File: src/rtl/ex_cond_flag_stage.sv
`default_nettype none
// ============================================================================
// Module      : ex_cond_flag_stage
// Description : EX/MEM stage holding N/Z/C/V flags, condition check, branch flag
// Revision    : 1.0
// ============================================================================
module ex_cond_flag_stage #(
    parameter int DATA_W = 32,
    parameter int RD_W   = 3
) (
    input  logic              clk,
    input  logic              reset,
    input  logic              stall,
    input  logic              flush,
    input  logic              in_valid,
    input  logic [DATA_W-1:0] alu_res,
    input  logic              n_in,
    input  logic              z_in,
    input  logic              c_in,
    input  logic              o_in,
    input  logic              set_flags,
    input  logic [3:0]        cond,
    input  logic              is_branch,
    input  logic [RD_W-1:0]   rd_in,
    input  logic              reg_write_in,
    output logic              out_valid,
    output logic [DATA_W-1:0] out_res,
    output logic [RD_W-1:0]   out_rd,
    output logic              out_reg_write,
    output logic              branch_taken,
    output logic [3:0]        flags_q
);

    localparam logic [3:0] c_EQ = 4'd0;
    localparam logic [3:0] c_NE = 4'd1;
    localparam logic [3:0] c_CS = 4'd2;
    localparam logic [3:0] c_CC = 4'd3;
    localparam logic [3:0] c_MI = 4'd4;
    localparam logic [3:0] c_PL = 4'd5;
    localparam logic [3:0] c_VS = 4'd6;
    localparam logic [3:0] c_VC = 4'd7;
    localparam logic [3:0] c_HI = 4'd8;
    localparam logic [3:0] c_LS = 4'd9;
    localparam logic [3:0] c_GE = 4'd10;
    localparam logic [3:0] c_LT = 4'd11;
    localparam logic [3:0] c_GT = 4'd12;
    localparam logic [3:0] c_LE = 4'd13;
    localparam logic [3:0] c_AL = 4'd14;

    logic              r_valid;
    logic [DATA_W-1:0] r_res;
    logic [RD_W-1:0]   r_rd;
    logic              r_reg_write;
    logic              r_branch;
    logic [3:0]        r_flags;

    logic w_n, w_z, w_c, w_v;
    logic w_pass;
    logic w_exec;

    assign w_n = r_flags[3];
    assign w_z = r_flags[2];
    assign w_c = r_flags[1];
    assign w_v = r_flags[0];

    // Condition uses the flags before this instruction, so a flag-setter
    // followed directly by a conditional sees the new flags without forwarding.
    always_comb begin
        w_pass = 1'b0;
        case (cond)
            c_EQ:    w_pass = w_z;
            c_NE:    w_pass = ~w_z;
            c_CS:    w_pass = w_c;
            c_CC:    w_pass = ~w_c;
            c_MI:    w_pass = w_n;
            c_PL:    w_pass = ~w_n;
            c_VS:    w_pass = w_v;
            c_VC:    w_pass = ~w_v;
            c_HI:    w_pass = w_c & ~w_z;
            c_LS:    w_pass = ~w_c | w_z;
            c_GE:    w_pass = (w_n == w_v);
            c_LT:    w_pass = (w_n != w_v);
            c_GT:    w_pass = ~w_z & (w_n == w_v);
            c_LE:    w_pass = w_z | (w_n != w_v);
            c_AL:    w_pass = 1'b1;
            default: w_pass = 1'b0;
        endcase
    end

    assign w_exec = in_valid & w_pass & ~flush & ~stall;

    always_ff @(posedge clk or posedge reset) begin
        if (reset) begin
            r_valid     <= 1'b0;
            r_res       <= '0;
            r_rd        <= '0;
            r_reg_write <= 1'b0;
            r_branch    <= 1'b0;
            r_flags     <= 4'b0000;
        end else if (flush) begin
            // Squash only the control bits; data and flags hold.
            r_valid     <= 1'b0;
            r_reg_write <= 1'b0;
            r_branch    <= 1'b0;
        end else if (!stall) begin
            r_valid     <= w_exec;
            r_res       <= alu_res;
            r_rd        <= rd_in;
            r_reg_write <= w_exec & reg_write_in;
            r_branch    <= w_exec & is_branch;
            if (w_exec && set_flags) begin
                r_flags <= {n_in, z_in, c_in, o_in};
            end
        end
    end

    assign out_valid     = r_valid;
    assign out_res       = r_res;
    assign out_rd        = r_rd;
    assign out_reg_write = r_reg_write;
    assign branch_taken  = r_branch;
    assign flags_q       = r_flags;

endmodule
`default_nettype wire

File: config.mk
export PLATFORM = ihp-sg13g2
export DESIGN_NAME = ex_cond_flag_stage
export DESIGN_NICKNAME = d
export VERILOG_FILES = /design/src/rtl/ex_cond_flag_stage.sv
export SDC_FILE = /design/constraint.sdc
export NUM_CORES = 1
export LEC_CHECK = 0
export ABC_AREA = 0
export CORE_ASPECT_RATIO = 0.75
export CORE_MARGIN = 25
export CORE_UTILIZATION = 59
export DETAILED_ROUTE_END_ITERATION = 10
export DONT_BUFFER_PORTS = 1
export PLACE_DENSITY = 0.79
export SYNTH_ARGS = -nofsm -noshare
export SYNTH_HDL_FRONTEND = slang
export SYNTH_SLANG_ARGS = --single-unit
export TNS_END_PERCENT = 1
File: constraint.sdc
create_clock -name clk -period 2.2 [get_ports clk]
set_clock_uncertainty 0.15 [all_clocks]
set_input_delay 0.33 -clock clk [delete_from_list [all_inputs] [get_ports clk]]
set_output_delay 0.33 -clock clk [all_outputs]
set_load 0.01 [all_outputs]
==> flow_summary_export.csv, run 1 <==
group,metric,value,unit
cts,cts_buffer_depth,2,
worst_setup_path,path_class,"reg2reg",
synthesis,syn_nets,167,
synthesis,synth_warnings,1,
synthesis,yosysUniqueCellTypes,20,
worst_setup_path,r2r_start,"flags_q[0]",
finish,nets,185,
power,power_density,534,nW/um^2
finish,fin_util,65.9,%
finish,diodes,0,
global_routing,overflow,0,
finish,area_growth,6.31,%
finish,drive_above_1_share,7.97,%
placed_design,dp.cells,123,
global_routing,grt_pass1_vias,1014,
power,clockPowerShare,18.3,%
power,power.switching,0.334,mW
global_routing,grt_max_degree,9,
sta,tns,0,ps
die,initial_core_util,62.0,%
sta,drv_slew,0,
drt,vias,943,
worst_setup_path,critPathLaunchType,"flip-flop",
cts,cts_tree,"built",
finish,fin_cells,138,
synthesis,ys_seq_area_share,65.7,%
sta,fin_hold_ws,78.3,ps
power,p_leak,129,nW
placed_design,io_buffers,0,
die,io_pins,93,
die,n_tap_cell,0,
die,coreArea,5050,um^2
power,power,1.78,mW
sta,rsz0062_at_grt,"false",
sta,fmax,632,MHz
sta,slew_headroom,87.6,%
power,seqPwrFrac,72.5,%
flow_run,cap_violations,0,
power,comb_power_share,9.1,%
die,die_area,15200,um^2
drt,routed-wl-metal4,17,um
placed_design,gp_congestion,0.566,
cts,path_clk_slew,40,ps
cts,cts_sinks,42,
sta,drv_fanout,0,
cts,cts_root_buf,"buf_4",
worst_setup_path,cp.required,2160,ps
worst_setup_path,crit_fanout,4,
global_routing,grt_usage,5.99,%
sta,min_period_over_period,71.9,%
synthesis,postSynthAreaPerCell,27.0,um^2
drt,wl_per_cell,47.1,um
drt,antenna_left,0,
power,vdd_ir_drop_max,2.12,mV
worst_setup_path,worstPathArrival,1540,ps
power,switching_share,18.8,%
cts,cts_setup_buffers,0,
cts,hold_buffers,0,
placed_design,dpl.hpwl,5.49,mm
worst_setup_path,cp-end-kind,"flip-flop",
die,die_w,134,um
sta,hold_violations,0,
synthesis,synthCells,116,
cts,cts_made_buffers,9,
power,power.internal,1.44,mW
drt,drc,0,
worst_setup_path,crit_start,"flags_q[0]",
global_routing,antenna_found_initial,0,
drt,top_layer,"Metal4",
worst_hold_path,hold_start,"is_branch",
outcome,status,"finished clean",
drt,routed_wl,6.50,mm
drt,route.metal3.wl,2.74,mm
drt,via_per_inst,6.83,
cts,htreeDepth,3,
cts,cts_resized,0,
global_routing,grt_pass1_wl,9.05,mm
synthesis,syn_area,3130,um^2
drt,drt-metal2-wl,3.74,mm
sta,fin_crit,1580,ps
die,rows,16,
drt,firstDrtPassIters,4,
die,die_h,113,um
drt,drt_iter0_drc,35,
sta,tightest_slew,311,ps
worst_hold_path,hold_path_class,"in2reg",
synthesis,ys_ff_latch,42,
cts,clk_latency,230,ps
sta,setup_viol,0,
[placed cells by master, fill, tap and decap left out, drive strengths merged]
cell type and count:
and3 1, nand3 1, o21ai 3, buf 20, mux4 1, nand2 6
inv 12, a21oi 1, nand4 2, dfrbpq 42, nor2b 1, nor2 1
or4 1, mux2 40, nor3 2, nand2b 1, xor2 2, xnor2 1
[flip-flops by register name, summed over array words and instances (netlist names)]
register,count
out_rd,3
out_res,32
flags_q,4
out_valid,1
branch_taken,1
out_reg_write,1
[per-stage QoR]
| stage | setup slack, ps | instance area, um^2 |
|---|---|---|
| global placement | 687 | 3170 |
| finish | 619 | 3330 |
| detailed placement | 621 | 3170 |
| global route | 553 | 3330 |
| CTS | 617 | 3330 |
| floorplan | 747 | 3130 |
[worst max-delay path, cell delays in order (launching register included)]
cell,delay [ps]
dfrbpq_1,270
xor2_1,130
mux2_1,160
or4_1,190
nand4_1,60
nand4_1,300
mux2_1,210
[cell families (layout without fill, tap and decap cells)]
family	count (synthesis)	after routing	synth area share (%)
flip-flops	42	42	65.7
buffers and inverters	10	32	2.49
multiplexers	41	41	24.4
XOR/XNOR	3	3	1.39
AND/OR/NAND/NOR	16	16	4.75
AO/OA/AOI/OAI	4	4	1.33
[routing by layer]
| layer | track usage (%) | vias up |
|---|---|---|
| Metal2 | 15.7 | 455 |
| Metal5 | 0 | - |
| Metal1 | - | 482 |
| Metal3 | 9.06 | 6 |
| Metal4 | 0 | 0 |
[Yosys cell counts, drive strengths merged]
cell type  instances  area, um^2
dfrbpq            42        2060
nand3              1        9.07
nand4              2        21.8
nor2b              1        9.07
or4                1        14.5
xor2               2        29.0
o21ai              3        27.2
mux2              40         726
xnor2              1        14.5
a21oi              1        14.5
nand2              6        47.2
and3               1        12.7
buf                4        45.4
nor3               2        18.1
nor2               1        7.26
nand2b             1        9.07
inv                6        32.7
mux4               1        38.1
[power groups by stage]
stage	sequential, mW	combinational, mW	clock (mW)
floorplan	1.26	0.143	0
global placement	1.30	0.154	0
detailed placement	1.31	0.162	0
CTS	1.30	0.163	0.333
global route	1.31	0.175	0.368
finish	1.29	0.162	0.326
[final cells by class]
class                   count  area [um^2]
clock buffers               9          131
repair buffers             11         79.8
fillers                   223         1720
flip-flops and latches     42         2060
multi-input cells          64          998
inverters                   6         32.7
clock inverters             6         32.7
[worst paths after layout]
check | end | slack [ps] | cells after the start
max in group asynchronous | out_res[31] | 1260 | 3
min in group asynchronous | out_res[29] | 110 | 1
worst min-delay path | branch_taken | 80 | 2
worst max-delay path | flags_q[1] | 620 | 6
worst max register to register | flags_q[1] | 620 | 6
worst min register to register | out_valid | 180 | 2
No activity file was read; power rests on OpenSTA's default activity.
==> run 2: changes to the inputs <==
ABC_AREA = 1   (was 0)
CORE_UTILIZATION = 54   (was 59)
PLACE_DENSITY = 0.76   (was 0.79)
clock period = 1.3 ns   (was 2.2 ns; I/O delays follow)
==> flow_summary_export.csv, run 2 <==
group,metric,value,unit
outcome,status,"finished clean",
global_routing,grt_usage,6.90,%
finish,drive_above_1_share,16.1,%
worst_setup_path,r2r_slack,30,ps
die,die_area,16400,um^2
finish,fin_util,75.6,%
die,rows,17,
sta,slew_headroom,90.1,%
power,comb_power_share,12.3,%
global_routing,antenna_found_initial,0,
sta,fin_ws,34.8,ps
sta,rsz0062_at_grt,"true",
die,die_w,140,um
synthesis,yosys.area.top_type,"dfrbpq_1",
sta,tightest_slew,248,ps
worst_hold_path,hold_start,"set_flags",
finish,final_cell_mix,"dlygate4sd3_1 (45), dfrbpq_1 (38), mux2_1 (35)",
finish,layout_commonest_cell,"dlygate4sd3_1",
sta,min_period_over_period,97.3,%
worst_setup_path,endpoint,"flags_q[0]",
die,io_pins,93,
die,n_tap_cell,0,
drt,via_per_inst,6.14,
synthesis,synth.area.mux_share,19.5,%
finish,largest_reg_flops,32,
power,power.switching,0.602,mW
finish,diodes,0,
synthesis,synth_common_cells,"dfrbpq_1 (42), mux2_1 (35), nand2_1 (24)",
sta,fin_hold_ws,30.1,ps
cts,cts_root_buf,"buf_4",
drt,wl_per_cell,37.3,um
synthesis,ys_top_cells_by_area,"dfrbpq_1 (63%), mux2_1 (19%), nand2_1 (5.3%)",
synthesis,synth_simple_gate_area_share,12.2,%
drt,drc,0,
cts,cts_tree,"built",
synthesis,yosysUniqueCellTypes,16,
synthesis,synth_warnings,1,
placed_design,place_worst_setup_slack,9.43,ps
global_routing,overflow,0,
synthesis,synth_xor_area_share,0.445,%
worst_setup_path,reg2reg_depth,10,
power,vdd_ir_drop_max,7.54,mV
die,coreArea,5740,um^2
worst_setup_path,crit_start,"flags_q[0]",
worst_setup_path,path_class,"reg2reg",
synthesis,yosysTopAreaCellShare,63.0,%
cts,cts_buffer_depth,2,
worst_setup_path,timing.rr.end,"flags_q[0]",
drt,firstDrtPassIters,4,
worst_setup_path,crit_fanout,6,
power,power.internal,2.46,mW
finish,seqCellArea,2060,um^2
sta,fin_crit,1270,ps
worst_setup_path,r2r_start,"flags_q[0]",
power,power_density,706,nW/um^2
synthesis,syn_area,3260,um^2
sta,drv_slew,0,
synthesis,synthCells,146,
synthesis,ys_seq_area_share,63.0,%
die,die_h,117,um
sta,setup_viol,0,
cts,clk_latency,230,ps
flow_run,cap_violations,0,
finish,area_growth,33.0,%
drt,drt_iter0_drc,85,
drt,routed_wl,8.13,mm
die,initial_core_util,56.9,%
global_routing,grt_max_degree,9,
drt,antenna_left,0,
worst_setup_path,cp-end-kind,"flip-flop",
synthesis,synth_compound_area_share,1.28,%
power,clockPowerShare,18.4,%
global_routing,grt_pass1_vias,1405,
worst_setup_path,worstPathArrival,1220,ps
finish,fill_cells,205,
finish,multiInputGateArea,1110,um^2
placed_design,io_buffers,0,
power,p_leak,130,nW
worst_setup_path,cp.required,1260,ps
sta,drv_fanout,0,
worst_hold_path,hold_path_class,"in2reg",
synthesis,postSynthAreaPerCell,22.4,um^2
sta,fmax,790,MHz
synthesis,synth_flop_cell,"dfrbpq_1",
global_routing,grt_pass1_wl,11.7,mm
synthesis,yosysMostFrequentCell,"dfrbpq_1",
finish,fin_cells,218,
synthesis,syn_nets,197,
cts,cts_made_buffers,9,
drt,vias,1338,
sta,hold_violations,0,
worst_setup_path,critPathLaunchType,"flip-flop",
power,seqPwrFrac,69.2,%
cts,path_clk_slew,50,ps
placed_design,dp.cells,155,
power,switching_share,19.6,%
cts,htreeDepth,3,
synthesis,ys_ff_latch,42,
synthesis,synth_comb_area_leader,"multiplexers",
finish,nets,265,
placed_design,dpl.hpwl,5.98,mm
placed_design,gp_congestion,0.586,
cts,cts_sinks,42,
## run 2: area by class of cell
type / instances / share of cell area, %
Clock buffer: 9 / 3.01
Timing Repair Buffer: 62 / 21.3
Inverter: 12 / 1.71
Clock inverter: 6 / 0.753
Multi-Input combinational cell: 87 / 25.7
Sequential cell: 42 / 47.6
## run 2: worst min path at each step
stage,end,slack [ps],depth (start not counted)
6_report,flags_q[3],30,3
2_1_floorplan,branch_taken,150,2
5_1_grt,flags_q[1],30,3
4_1_cts,flags_q[3],20,3
3_5_place_dp,out_valid,160,2
3_3_place_gp,branch_taken,150,2
## run 2: worst max-delay path, cell delays in order (launching register included)
cell      delay, ps
dfrbpq_2        240
xor2_1          140
nand2_2          80
nand2_2          40
nand2_2          50
nand3_1          50
nand2_2          50
nand2_2          50
nand3_1         160
nand2_1          70
nand2_1          70
## run 2: repair_timing
action	in CTS	in global routing
resized for setup	1	11
setup buffers	0	3
setup endpoints to repair	2	7
pin swaps	0	6
endpoints found under the hold margin	42	0
hold buffers	45	0
## run 2: cells by family after synthesis
logic type / after synthesis
and+or+nand+nor: 47
xor gates and xnor gates: 1
buffers and inverters: 17
DFF: 42
muxes: 35
AOI/OAI and AO/OA: 4
## run 2: through the flow
stage	total power, mW	setup TNS, ps	instance area [um^2]
after floorplan	2.28	0	3260
after global placement	2.38	0	3390
after detailed placement	2.40	0	3390
after CTS	3.05	0	4290
after global routing	3.19	-33.8	4340
final	3.06	0	4340
## run 2: power by group through the flow
stage	clock network (mW)	logic, mW	registers (mW)
after floorplan	0	0.200	2.08
after global placement	0	0.250	2.13
after detailed placement	0	0.262	2.14
after CTS	0.577	0.351	2.12
after global routing	0.635	0.409	2.14
final	0.565	0.378	2.12
## run 2: metal layers
metal / up-vias / wire length [um] / track usage [%]
Metal1: 672 / - / -
Metal4: 0 / 223 / 0.253
Metal2: 625 / 4450 / 18.1
Metal3: 41 / 3450 / 10.2
Metal5: - / 0 / 0
==> run 3: changes to the inputs <==
clock period = 1.1 ns   (was 1.3 ns; I/O delays follow)
==> flow_summary_export.csv, run 3 (synthesis results as in run 2) <==
group,metric,value,unit
die,io_pins,93,
finish,final_cell_mix,"dlygate4sd3_1 (46), dfrbpq_1 (40), mux2_1 (35)",
worst_hold_path,hold_depth,3,
finish,fin_util,76.8,%
die,die_h,117,um
drt,routed_wl,8.18,mm
finish,drive_above_1_share,14.2,%
finish,final_area,4400,um^2
placed_design,place_worst_setup_slack,-169,ps
power,clockPowerShare,18.6,%
sta,tns,-907,ps
power,power.switching,0.715,mW
worst_setup_path,slowest_stage,"dfrbpq_2",
cts,cts_root_buf,"buf_4",
worst_setup_path,cp_top_family,"simple AND/OR/NAND/NOR gates",
worst_hold_path,hold_path_class,"in2reg",
sta,tightest_slew,169,ps
cts,path_clk_slew,50,ps
worst_setup_path,path_common_cell,"nand2_1",
worst_setup_path,reg2reg_depth,10,
power,vdd_ir_drop_max,7.03,mV
die,die_w,140,um
worst_setup_path,crit_chain,"xor2_1, nand2_1, nand2_1, nand2_1, nand3_1, nand2_2, nand2_2, nand3_1, nand2_1, nand2_1",
global_routing,grt_usage,6.93,%
power,switching_share,19.7,%
drt,routed-wl-metal4,230,um
worst_setup_path,worstPathArrival,1240,ps
worst_setup_path,slowest_delay,240,ps
worst_setup_path,critPathLaunchType,"flip-flop",
drt,drc,0,
outcome,status,"finished with violations",
cts,cts_tree,"built",
die,n_tap_cell,0,
worst_setup_path,cp.required,1070,ps
finish,largest_reg_flops,32,
power,power_density,826,nW/um^2
die,coreArea,5740,um^2
drt,drt-metal2-wl,4.27,mm
cts,cts_sinks,42,
sta,drv_fanout,0,
placed_design,io_buffers,0,
drt,via_per_inst,6.11,
worst_setup_path,path_buf_inv,0,
drt,vias,1374,
worst_setup_path,cp.depth,10,
sta,hold_violations,0,
global_routing,overflow,0,
finish,layout_commonest_cell,"dlygate4sd3_1",
sta,setup_viol,7,
finish,nets,272,
power,power.internal,2.92,mW
worst_setup_path,cp-end-kind,"flip-flop",
sta,fin_ws,-169,ps
die,rows,17,
drt,antenna_left,0,
placed_design,gp_congestion,0.581,
placed_design,dpl.hpwl,5.86,mm
cts,htreeDepth,3,
finish,fill_cells,202,
global_routing,grt_pass1_vias,1399,
die,die_area,16400,um^2
drt,firstDrtPassIters,4,
worst_setup_path,crit_fanout,6,
sta,min_period_over_period,115,%
global_routing,grt_pass1_wl,11.8,mm
cts,cts_setup_buffers,0,
drt,wl_per_cell,36.3,um
global_routing,grt_max_degree,9,
die,initial_core_util,56.9,%
global_routing,antenna_found_initial,0,
sta,fmax,788,MHz
worst_setup_path,path_class,"reg2reg",
cts,cts_made_buffers,9,
drt,drt_iter0_drc,58,
sta,rsz0062_at_grt,"true",
sta,fin_crit,1270,ps
outcome,violations,"negative setup slack",
power,seqPwrFrac,68.4,%
cts,cts_buffer_depth,2,
drt,route.metal3.wl,3.68,mm
placed_design,placed_area,3480,um^2
power,p_leak,129,nW
sta,drv_slew,0,
sta,slew_headroom,93.3,%
flow_run,cap_violations,0,
cts,clk_latency,230,ps
finish,diodes,0,
finish,area_growth,34.9,%
power,comb_power_share,13.0,%
run 3: cell types whose count changed in the layout (fill, tap and decap cells not counted), sizes merged:
cell / before / now
buf: 26 / 32
dlygate4sd3: 45 / 46
run 3: path summary, 6_finish.rpt:
kind / start / end / slack [ps]
max: flags_q[0] / flags_q[1] / -170
min reg2reg: out_res[29] / out_res[29] / 210
min in group asynchronous: reset / out_res[28] / 390
max reg2reg: flags_q[0] / flags_q[1] / -170
max in group asynchronous: reset / out_valid / 120
min: set_flags / flags_q[0] / 10
run 3: area by class of cell:
cell class / count / area [um^2] / share of cell area (%)
sequential: 42 / 2060 / 46.8
multi-input combinational: 87 / 1100 / 24.9
timing repair buffer: 69 / 1010 / 22.9
clock buffer: 9 / 131 / 2.97
inverter: 12 / 74.4 / 1.69
clock inverter: 6 / 32.7 / 0.742
run 3: power by group through the flow:
| stage | Clock [mW] | Combinational (mW) | Sequential, mW |
|---|---|---|---|
| 2_1_floorplan | 0 | 0.237 | 2.46 |
| 3_3_place_gp | 0 | 0.341 | 2.50 |
| 3_5_place_dp | 0 | 0.360 | 2.51 |
| 4_1_cts | 0.665 | 0.457 | 2.49 |
| 5_1_grt | 0.740 | 0.512 | 2.51 |
| 6_report | 0.677 | 0.472 | 2.49 |
run 3: per-stage QoR:
stage               std cells  hold WS [ps]  power, mW
floorplan                 146           120       2.69
global placement          164           123       2.85
detailed placement        164           134       2.87
CTS                       222          -116       3.61
global route              225          9.35       3.76
finish                    225          9.72       3.64
run 3: timing repair:
item / in CTS / in global routing
endpoints found under the setup margin: 7 / 7
hold buffers: 43 / 3
gates cloned: 0 / 0
pin swaps: 1 / 1
resized for setup: 2 / 2
endpoints found under the hold margin: 46 / 4
run 3: tightest hold or removal path, stage by stage:
cell     delay [ps]
nand3_1          70
nand2_1          60
nand2_1          30
run 3: layer usage:
metal   share of wire (%)  global-route usage (%)  vias to the layer above
Metal5                  0                       0                        -
Metal4                2.8                   0.533                        0
Metal3                 45                    10.9                       32
Metal2                 52                    17.1                      663
Metal1                  -                       -                      679
